[src/rtl/sseg_bcd_display.sv]
// -----------------------------------------------------------------------------
// sseg_bcd_display
//
// Takes the 8-bit value written to the MCU output port and shows it in decimal
// on the Basys3 4-digit multiplexed seven-segment display. A sequential
// double-dabble engine does one shift per clock. The result is committed to
// the displayed digits in one step, so the display never shows a partial value.
//
// Parameters
//   REFRESH_DIV : clock cycles per digit slot (>= 2). 100000 @ 100 MHz = 1 kHz/digit.
//
// Ports
//   CLK      in   1  system clock, rising edge
//   RST_N    in   1  asynchronous active-low reset
//   DATA     in   8  unsigned value, sampled only on an accepted LOAD
//   LOAD     in   1  one-cycle strobe; ignored while BUSY is high
//   BUSY     out  1  conversion in progress (9 cycles per accepted LOAD)
//   ANODES   out  4  active-low digit enables, [0] = rightmost digit
//   CATHODES out  8  {DP,G,F,E,D,C,B,A}, active-low
//
// Build option
//   SSEG_LZB_EN : when defined, leading zeros are blanked (hundreds when zero,
//                 tens when hundreds and tens are zero). Ones is always shown.
// -----------------------------------------------------------------------------
module sseg_bcd_display #(
    parameter int REFRESH_DIV = 100000
) (
    input  logic       CLK,
    input  logic       RST_N,
    input  logic [7:0] DATA,
    input  logic       LOAD,
    output logic       BUSY,
    output logic [3:0] ANODES,
    output logic [7:0] CATHODES
);

    localparam int CNT_W = (REFRESH_DIV > 1) ? $clog2(REFRESH_DIV) : 1;

    typedef enum logic [1:0] {
        IDLE   = 2'd0,
        SHIFT  = 2'd1,
        COMMIT = 2'd2
    } state_t;

    state_t           state, state_nxt;
    logic             load_acc;
    logic [7:0]       bin;
    logic [11:0]      bcd;
    logic [11:0]      bcd_adj;
    logic [19:0]      shifted;
    logic [2:0]       bit_cnt;
    logic [3:0]       dig_h, dig_t, dig_o;
    logic [3:0]       src_h, src_t, src_o;
    logic             blank_h, blank_t;
    logic [CNT_W-1:0] ref_cnt;
    logic [1:0]       idx;
    logic [7:0]       seg_nxt;

    // Add 3 to every BCD nibble that is 5 or more before the shift.
    function automatic logic [11:0] dd_adjust(input logic [11:0] v);
        logic [11:0] r;
        for (int n = 0; n < 3; n++) begin
            r[n*4 +: 4] = (v[n*4 +: 4] >= 4'd5) ? v[n*4 +: 4] + 4'd3 : v[n*4 +: 4];
        end
        return r;
    endfunction

    // Digit to active-low segment pattern; codes above 9 and blanked digits are dark.
    function automatic logic [7:0] seg7(input logic [3:0] d, input logic blank);
        logic [7:0] s;
        case (d)
            4'd0:    s = 8'hC0;
            4'd1:    s = 8'hF9;
            4'd2:    s = 8'hA4;
            4'd3:    s = 8'hB0;
            4'd4:    s = 8'h99;
            4'd5:    s = 8'h92;
            4'd6:    s = 8'h82;
            4'd7:    s = 8'hF8;
            4'd8:    s = 8'h80;
            4'd9:    s = 8'h90;
            default: s = 8'hFF;
        endcase
        return blank ? 8'hFF : s;
    endfunction

    // ---- conversion control ----
    always_ff @(posedge CLK or negedge RST_N) begin
        if (!RST_N) begin
            state <= IDLE;
        end else begin
            state <= state_nxt;
        end
    end

    always_comb begin
        state_nxt = state;
        load_acc  = 1'b0;
        case (state)
            IDLE: begin
                if (LOAD) begin
                    load_acc  = 1'b1;
                    state_nxt = SHIFT;
                end
            end
            SHIFT: begin
                if (bit_cnt == 3'd0) begin
                    state_nxt = COMMIT;
                end
            end
            COMMIT:  state_nxt = IDLE;
            default: state_nxt = IDLE;
        endcase
    end

    assign BUSY = (state != IDLE);

    // ---- double-dabble datapath ----
    assign bcd_adj = dd_adjust(bcd);
    assign shifted = {bcd_adj, bin} << 1;

    always_ff @(posedge CLK or negedge RST_N) begin
        if (!RST_N) begin
            bin     <= '0;
            bcd     <= '0;
            bit_cnt <= '0;
            dig_h   <= '0;
            dig_t   <= '0;
            dig_o   <= '0;
        end else begin
            if (load_acc) begin
                bin     <= DATA;
                bcd     <= '0;
                bit_cnt <= 3'd7;
            end else if (state == SHIFT) begin
                bcd     <= shifted[19:8];
                bin     <= shifted[7:0];
                bit_cnt <= bit_cnt - 3'd1;
            end
            if (state == COMMIT) begin
                dig_h <= bcd[11:8];
                dig_t <= bcd[7:4];
                dig_o <= bcd[3:0];
            end
        end
    end

    // ---- refresh and segment output ----
    // During COMMIT the new digits are forwarded so the display switches on the
    // same edge that the committed digits update.
    assign src_h = (state == COMMIT) ? bcd[11:8] : dig_h;
    assign src_t = (state == COMMIT) ? bcd[7:4]  : dig_t;
    assign src_o = (state == COMMIT) ? bcd[3:0]  : dig_o;

`ifdef SSEG_LZB_EN
    assign blank_h = (src_h == 4'd0);
    assign blank_t = (src_h == 4'd0) && (src_t == 4'd0);
`else
    assign blank_h = 1'b0;
    assign blank_t = 1'b0;
`endif

    always_comb begin
        seg_nxt = 8'hFF;
        case (idx)
            2'd0:    seg_nxt = seg7(src_o, 1'b0);
            2'd1:    seg_nxt = seg7(src_t, blank_t);
            2'd2:    seg_nxt = seg7(src_h, blank_h);
            default: seg_nxt = 8'hFF;
        endcase
    end

    // Anode and cathode register from the same idx on the same edge, so a
    // digit can never appear on the wrong anode.
    always_ff @(posedge CLK or negedge RST_N) begin
        if (!RST_N) begin
            ref_cnt  <= '0;
            idx      <= '0;
            ANODES   <= 4'b1111;
            CATHODES <= 8'hFF;
        end else begin
            if (ref_cnt == CNT_W'(REFRESH_DIV - 1)) begin
                ref_cnt <= '0;
                idx     <= idx + 2'd1;
            end else begin
                ref_cnt <= ref_cnt + 1'b1;
            end
            ANODES   <= ~(4'b0001 << idx);
            CATHODES <= seg_nxt;
        end
    end

endmodule

[config.mk]
export PLATFORM = asap7
export DESIGN_NAME = sseg_bcd_display
export DESIGN_NICKNAME = d
export VERILOG_FILES = /design/src/rtl/sseg_bcd_display.sv
export SDC_FILE = /design/constraint.sdc
export NUM_CORES = 1
export LEC_CHECK = 0
export ABC_AREA = 1
export BUFFER_PORTS_ARGS = -buffer_cell BUFx2_ASAP7_75t_R
export CAP_MARGIN = 15
export CELL_PAD_IN_SITES_DETAIL_PLACEMENT = 1
export CELL_PAD_IN_SITES_GLOBAL_PLACEMENT = 2
export CORE_ASPECT_RATIO = 0.75
export CORE_MARGIN = 1.2
export CORE_UTILIZATION = 42
export CORNER = WC
export DETAILED_ROUTE_END_ITERATION = 8
export GPL_ROUTABILITY_DRIVEN = 0
export PLACE_DENSITY = 0.93
export SLEW_MARGIN = 20
export SYNTH_ARGS = -nofsm -noshare
export SYNTH_HDL_FRONTEND = slang
export SYNTH_SLANG_ARGS = --single-unit
[constraint.sdc]
# times in ps, capacitances in fF
create_clock -name CLK -period 490 [get_ports CLK]
set_input_delay 73.5 -clock CLK [delete_from_list [all_inputs] [get_ports CLK]]
set_output_delay 73.5 -clock CLK [all_outputs]
set_load 5 [all_outputs]
==> flow_summary.yaml, run 1 <==
power:
  vdd_drop_max_uv: 2370
  power.density_nw_per_um2: 8850
  p_leak_nw: 602
critical_path:
  cp.arrival_ps: 534
  crit_buf_inv: 2
  cp.required_ps: 555
  max_stage_delay_ps: 126
  rrSetupSlack_ps: 21
  worstSetupPathDepth: 10
  path_cells: "BUFx6f -> OAI21x1 -> NAND2x1 -> NAND2x1 -> NAND2x2 -> INVx2 -> OAI21x1 -> NOR2x1 -> NOR2x1 -> NAND2x1"
  crit_path_frequent_cell: "NAND2x1"
  crit_path_start_kind: "register"
  worst_path_max_delay_cell: "DFFASRHQNx1"
  end_kind: "register"
  path_max_fanout: 28
  ff2ff_path_depth: 10
  critPathTopFamily: "simple AND/OR/NAND/NOR gates"
  crit_type: "reg2reg"
global_routing:
  grt_pass1_wl_um: 1720
  grt_pass1_vias: 3547
  grt_overflow: 0
  grt_max_degree: 52
  track_usage: 0.0663
run_status:
  outcome: "completed"
clocking:
  cts_root_buf: "BUFx4"
  numCtsBuffers: 9
  clockBufferDepth: 2
  cts_tree: "done"
  path_clk_slew_ps: 37
  cts.sinks: 67
  htreeDepth: 3
  clk_latency_ps: 95
worst_hold_path:
  hold_path_class: "in2reg"
  holdPathStages: 2
drt:
  ant_nets: 0
  route.detailed.drc: 0
  firstDrtPassIters: 5
  vias_per_cell: 6.38
  wl_um: 1030
  vias: 3706
  wl_per_cell_um: 1.77
  drtIter0Drc: 97
sta:
  slew_viol_final: 0
  period_share: 0.957
  min_period_ps: 469
  relSlewSlack: 0.403
  tightest_slew_ps: 191
  timing.setup.tns_ps: 0
  finClkSkew_ps: 6.49
  setup_viol: 0
  hold_viol: 0
  max_freq_mhz: 2130
  rsz0062_at_grt: "no"
layout:
  drive_above_1_share: 0.195
  fin_nets: 513
  syn_to_final_growth_pct: 12.6
  final_cells: 581
  antenna_cells: 0
  nFillCells: 901
placement:
  place_inst: 556
  dpl.hpwl_um: 772
  port_buffers: 22
floorplan:
  io_pins: 24
  dieHeight_um: 12.6
  dieWidth_um: 15.9
  core_um2: 135
  num_rows: 37
  die_area_um2: 200
  start_util: 0.428
yosys:
  ys_warn_count: 1
  syn-mean-instance-area_um2: 0.142
  netlist_area_um2: 57.8
  synth_most_common_cell: "INVx1"
  synth-async-reset-ratio: 1.00
  yosysTopAreaCellShare: 0.440
  synth_area_leader_cell: "DFFASRHQNx1"
  synthCells: 408
  yosys-top-cells-count: "INVx1 (72), DFFASRHQNx1 (67), OAI21x1 (52)"
  synthFlopType: "DFFASRHQNx1"
  synthTopCellsByArea: "DFFASRHQNx1 (44%), OAI21x1 (10%), INVx1 (5.5%)"
  synth.distinct_cells: 32
  seq_area_frac_synth: 0.440
  ys_ff_latch: 67
run:
  cap_violations: 0
==> metrics by stage <==
stage	hold WS, ps	setup slack, ps	util	instance area (µm²)	total power, mW
floorplan	30.7	52.0	-	60.7	0.469
global placement	80.8	23.0	0.465	62.7	0.485
detailed placement	82.7	11.1	0.465	62.7	0.492
CTS	3.30	5.44	0.478	64.4	0.576
global route	4.08	4.94	0.482	65.1	0.601
finish	12.2	21.1	0.482	65.1	0.576
==> per-layer routing <==
| layer | up-vias | wire length, µm | part of all wire | GRT usage |
|---|---|---|---|---|
| M6 | 0 | 0 | 0 | 0 |
| M7 | - | 0 | 0 | 0 |
| M5 | 0 | 24 | 0.023 | 0.0190 |
| M4 | 25 | 71 | 0.069 | 0.0239 |
| M1 | 1435 | - | - | - |
| M2 | 2118 | 424 | 0.41 | 0.156 |
| M3 | 128 | 508 | 0.49 | 0.127 |
==> worst paths after layout <==
path	start	end
max	state[1]	CATHODES[0]
min	DATA[2]	bin[2]
max reg2reg	state[1]	CATHODES[0]
min reg2reg	ref_cnt[0]	ref_cnt[0]
max in group asynchronous	RST_N	ref_cnt[13]
min in group asynchronous	RST_N	dig_o[2]
==> cells in the final DEF (no fill, tap or decap), types with 10 or more instances in the layout <==
master,n
INVx1,72
TIEHIx1,68
DFFASRHQNx1,67
OAI21x1,52
NAND2x1,36
BUFx2,31
NOR2x1,26
AO21x1,19
AND3x1,18
NAND3x1,13
XOR2x2,11
AND2x2,10
==> layout make-up <==
class,instances,area [µm²],share of cell area
multi-input combinational,239,26.1,0.402
sequential,67,25.4,0.390
inverter,78,3.63,0.0558
timing repair buffer,39,3.22,0.0495
tie,68,2.97,0.0457
tap,74,2.16,0.0332
clock buffer,9,0.919,0.0141
clock inverter,7,0.642,0.00986
==> sequential cells by signal, indices dropped and copies added, names as in the netlist <==
signal,count
bit_cnt,3
dig_h,4
bin,8
ANODES,4
bcd,12
dig_t,4
state,2
idx,2
dig_o,4
ref_cnt,17
CATHODES,7
==> power breakdown <==
| part | total (mW) | internal [mW] | switching [mW] | leakage (nW) |
|---|---|---|---|---|
| clock | 0.0840 | 0.0323 | 0.0517 | 25.5 |
| sequential | 0.178 | 0.155 | 0.0230 | 145 |
| combinational | 0.314 | 0.126 | 0.187 | 431 |
| total | 0.576 | 0.314 | 0.261 | 602 |
==> cells by family (layout without fill, tap and decap cells) <==
logic type,after synthesis,in the layout,share of synthesized area
other,1,68,0.000757
and+or+nand+nor,122,122,0.213
DFF,67,67,0.440
xor gates and xnor gates,13,13,0.0361
buffers and inverters,101,133,0.108
AOI/OAI and AO/OA,104,104,0.203
==> timing repair <==
action	4_1_cts	5_1_grt
setup endpoints to repair	0	6
hold buffers	3	1
setup buffers	0	5
resized for setup	0	1
endpoints found under the hold margin	16	1
(Power assumes the default switching activity.)
==> inputs of run 2 (changes only) <==
==> constraint.sdc (replaced) <==
# times in ps, capacitances in fF
create_clock -name CLK -period 502 [get_ports CLK]
set_input_delay 75.3 -clock CLK [delete_from_list [all_inputs] [get_ports CLK]]
set_output_delay 75.3 -clock CLK [all_outputs]
set_load 5 [all_outputs]
==> flow_summary.yaml, run 2 (synthesis results as in run 1) <==
sta:
  period_share: 0.968
  min_period_ps: 486
  max_freq_mhz: 2060
  hold_viol: 0
  slew_viol_final: 0
  relSlewSlack: 0.324
  timing.setup.tns_ps: 0
  tightest_slew_ps: 216
  finClkSkew_ps: 5.98
  setup_viol: 0
  rsz0062_at_grt: "no"
critical_path:
  max_stage_delay_ps: 138
  worst_path_max_delay_cell: "DFFASRHQNx1"
  crit_path_start_kind: "register"
  crit_type: "reg2reg"
  critPathTopFamily: "compound AO/OA/AOI/OAI gates"
  cp.required_ps: 562
  cp.arrival_ps: 545
  rrSetupSlack_ps: 16
  worstSetupPathDepth: 8
  rr_endpoint: "CATHODES[2]"
  crit_buf_inv: 3
  ff2ff_path_depth: 8
  path_max_fanout: 13
  path_cells: "BUFx6f -> NAND2x2 -> BUFx6f -> BUFx2 -> OAI21x1 -> AO21x1 -> OAI21x1 -> NAND3x1"
  r2r_start: "state[0]"
  end_kind: "register"
power:
  p_leak_nw: 601
  vdd_drop_max_uv: 2550
  seq_power_share: 0.306
  combPwrFrac: 0.531
  switching_share: 0.432
  total_power_uw: 577
  power.density_nw_per_um2: 8860
  p_sw_uw: 249
  p_int_uw: 327
  clkPwrFrac: 0.164
clocking:
  path_clk_slew_ps: 32
  cts.repair.resized: 0
  post-cts-setup-buffers: 0
  htreeDepth: 3
  clk_latency_ps: 91
  cts_hold_buf: 0
  cts_tree: "done"
  numCtsBuffers: 9
  cts_root_buf: "BUFx4"
  cts.sinks: 67
  clockBufferDepth: 2
run_status:
  outcome: "completed"
global_routing:
  grt_max_degree: 42
  grt_pass1_wl_um: 1700
  track_usage: 0.0652
  use_m2: 0.163
  grt_pass1_vias: 3534
  grt-busiest-layer: "M2"
  use_m4: 0.0193
  grt_overflow: 0
  use_m3: 0.117
drt:
  route.detailed.drc: 0
  firstDrtPassIters: 3
  drtIter0Drc: 61
  wl_per_cell_um: 1.77
  vias: 3705
  vias_per_cell: 6.41
  ant_nets: 0
  wl_um: 1020
placement:
  port_buffers: 22
  dpl.hpwl_um: 751
layout:
  fin_nets: 510
  antenna_cells: 0
  largest-register: "ref_cnt"
  largest_reg_flops: 17
  final_common_cell: "INVx1"
  syn_to_final_growth_pct: 12.6
  final_cell_mix: "INVx1 (72), TIEHIx1 (68), DFFASRHQNx1 (67)"
  drive_above_1_share: 0.188
  top_regs: "ref_cnt: 17 flops, bcd: 12 flops, bin: 8 flops"
floorplan:
  core_um2: 135
  die_area_um2: 200
  dieHeight_um: 12.6
  start_util: 0.428
  num_rows: 37
  dieWidth_um: 15.9
  io_pins: 24
worst_hold_path:
  holdPathStages: 2
  holdPathEnd: "bin[0]"
  hold_path_class: "in2reg"
  hold_start: "DATA[0]"
run:
  cap_violations: 0
==> run 2: cell types whose count changed in the layout (fill, tap and decap cells not counted), sizes merged <==
cell  change
INV       -6
BUF       +3
==> run 2: worst register-to-register path: stages (launching register included) <==
cell and delay [ps]:
DFFASRHQNx1 138, BUFx6f 48, NAND2x2 12, BUFx6f 37, BUFx2 37, OAI21x1 36
AO21x1 81, OAI21x1 33, NAND3x1 32
==> run 2: worst max path at each step <==
stage / startpoint / endpoint / slack, ps
3_3_place_gp: state[0] / CATHODES[2] / 30
4_1_cts: state[0] / CATHODES[2] / 12
3_5_place_dp: state[0] / CATHODES[2] / 17
5_1_grt: state[0] / CATHODES[2] / 0.6
2_1_floorplan: state[1] / CATHODES[1] / 64
6_report: state[0] / CATHODES[2] / 16
==> run 2: area by class of cell <==
class	instances	area [µm²]
clock buffers	16	1.90
fillers	891	69.8
multi-input cells	239	26.1
flip-flops and latches	67	25.4
tie cells	68	2.97
well taps	74	2.16
repair buffers	35	2.83
repair inverters	1	0.0875
inverters	78	3.63
==> run 2: layer usage <==
metal  vias to the layer above  part of all wire  routed length, µm
M3                         134              0.47                479
M1                        1429                 -                  -
M5                           0             0.031                 32
M4                          24             0.057                 58
M2                        2118              0.44                451
M6                           0                 0                  0
M7                           -                 0                  0
==> run 2: power groups by stage <==
stage	registers, mW	logic [mW]	clock network [mW]
after floorplan	0.174	0.283	0
after CTS	0.177	0.300	0.0964
after detailed placement	0.179	0.299	0
final	0.176	0.306	0.0944
after global routing	0.178	0.323	0.100
after global placement	0.179	0.293	0
==> run 2: through the flow <==
step / instances / setup WS, ps / cell area [µm²] / hold WS, ps / util
after floorplan: 475 / 64.0 / 60.7 / 32.5 / -
after global placement: 555 / 29.6 / 62.5 / 80.7 / 0.464
after detailed placement: 555 / 17.1 / 62.5 / 81.5 / 0.464
after CTS: 571 / 12.4 / 64.4 / 11.4 / 0.478
after global routing: 578 / 0.583 / 65.1 / 8.57 / 0.483
final: 578 / 16.3 / 65.1 / 16.1 / 0.483
==> inputs of run 3 (changes only) <==
--- a/config.mk
+++ b/config.mk
@@ -12,11 +12,12 @@
 export CELL_PAD_IN_SITES_GLOBAL_PLACEMENT = 2
 export CORE_ASPECT_RATIO = 0.75
 export CORE_MARGIN = 1.2
-export CORE_UTILIZATION = 42
+export CORE_UTILIZATION = 43
 export CORNER = WC
+export CTS_BUF_LIST = BUFx8_ASAP7_75t_R
 export DETAILED_ROUTE_END_ITERATION = 8
 export GPL_ROUTABILITY_DRIVEN = 0
-export PLACE_DENSITY = 0.93
+export PLACE_DENSITY = 0.95
 export SLEW_MARGIN = 20
 export SYNTH_ARGS = -nofsm -noshare
 export SYNTH_HDL_FRONTEND = slang
==> flow_summary.yaml, run 3 (synthesis results as in run 1) <==
clocking:
  cts.sinks: 67
  cts_root_buf: "BUFx8"
  clk_latency_ps: 76
  cts_hold_buf: 0
  htreeDepth: 3
  cts_tree: "done"
  path_clk_slew_ps: 24
  post-cts-setup-buffers: 0
  clockBufferDepth: 2
  numCtsBuffers: 9
  cts.repair.resized: 0
power:
  p_leak_nw: 594
  vdd_drop_max_uv: 2300
  power.density_nw_per_um2: 8960
run_status:
  outcome: "completed"
floorplan:
  dieWidth_um: 15.8
  num_rows: 36
  dieHeight_um: 12.4
  start_util: 0.446
  core_um2: 130
  io_pins: 24
  die_area_um2: 196
critical_path:
  crit_path_start_kind: "register"
  cp.required_ps: 544
  path_max_fanout: 28
  crit_type: "reg2reg"
  crit_path_frequent_cell: "NAND2x1"
  crit_start: "state[1]"
  max_stage_delay_ps: 122
  cp.arrival_ps: 512
  ff2ff_path_depth: 8
  path_cells: "BUFx6f -> OAI21x1 -> NAND2x1 -> NAND2x1 -> AND2x6 -> INVx1 -> AO21x1 -> NAND3x1"
  r2r_start: "state[1]"
  worst_path_max_delay_cell: "DFFASRHQNx1"
  end_kind: "register"
layout:
  fin_util: 0.498
  final_cell_mix: "INVx1 (73), TIEHIx1 (68), DFFASRHQNx1 (67)"
  fin_nets: 501
  drive_above_1_share: 0.172
  final_cells: 567
  final_cell_area_um2: 64.6
  antenna_cells: 0
  top_regs: "ref_cnt: 17 flops, bcd: 12 flops, bin: 8 flops"
  final_common_cell: "INVx1"
  largest-register: "ref_cnt"
  syn_to_final_growth_pct: 11.8
  largest_reg_flops: 17
sta:
  timing.setup.tns_ps: 0
  slew_viol_final: 0
  relSlewSlack: 0.400
  tightest_slew_ps: 192
  hold_viol: 0
  max_freq_mhz: 2130
  setup_viol: 0
  whs_ps: 11.7
  rsz0062_at_grt: "no"
  period_share: 0.936
  finClkSkew_ps: 4.56
  min_period_ps: 470
placement:
  dpl.hpwl_um: 731
  port_buffers: 22
  postPlaceCellArea_um2: 62.3
  place_inst: 551
run:
  cap_violations: 0
drt:
  ant_nets: 0
  vias_per_cell: 6.44
  route.detailed.drc: 0
  drtIter0Drc: 127
  vias: 3654
  wl_per_cell_um: 1.72
  firstDrtPassIters: 4
  wl_um: 973
global_routing:
  grt_max_degree: 42
  track_usage: 0.0652
  grt_pass1_vias: 3485
  grt_pass1_wl_um: 1660
  grt_overflow: 0
worst_hold_path:
  hold_path_class: "in2async"
## run 3: cell type report
type | instances | area, µm²
clock buffer | 11 | 1.92
clock inverter | 5 | 0.335
fill | 897 | 65.1
inverter | 78 | 3.63
multi-input combinational | 239 | 26.1
sequential | 67 | 25.4
tap | 72 | 2.10
tie | 68 | 2.97
timing repair buffer | 27 | 2.11
## run 3: stage by stage
stage	total power, mW	setup slack (ps)
2_1_floorplan	0.458	64.0
3_3_place_gp	0.470	47.4
3_5_place_dp	0.475	35.9
4_1_cts	0.583	34.0
5_1_grt	0.605	15.6
6_report	0.578	32.0
## run 3: power by group
| part | switching (mW) | internal, mW | leakage [nW] |
|---|---|---|---|
| logic | 0.180 | 0.117 | 408 |
| registers | 0.0224 | 0.152 | 145 |
| clock network | 0.0460 | 0.0606 | 40.9 |
| total | 0.248 | 0.329 | 594 |
## run 3: worst paths after layout
check,to,slack (ps)
worst max-delay path,CATHODES[2],32
worst min-delay path,ref_cnt[15],12
worst max register to register,CATHODES[2],32
worst min register to register,ref_cnt[0],82
max in group asynchronous,bcd[5],338
min in group CLK,bin[0],32
## run 3: worst max-delay path, delay by kind of cell, from the launching register on
kind | cells | cell delay (ps)
and+or+nand+nor | 4 | 156
DFF | 1 | 122
buffers and inverters | 2 | 83
AOI/OAI and AO/OA | 2 | 67
## run 3: routing by layer
metal / GRT usage / vias up / routed length, µm
M7: 0 / - / 0
M6: 0 / 0 / 0
M5: 0.0190 / 0 / 31
M4: 0.0190 / 32 / 61
M3: 0.128 / 131 / 477
M2: 0.154 / 2080 / 402
M1: - / 1411 / -
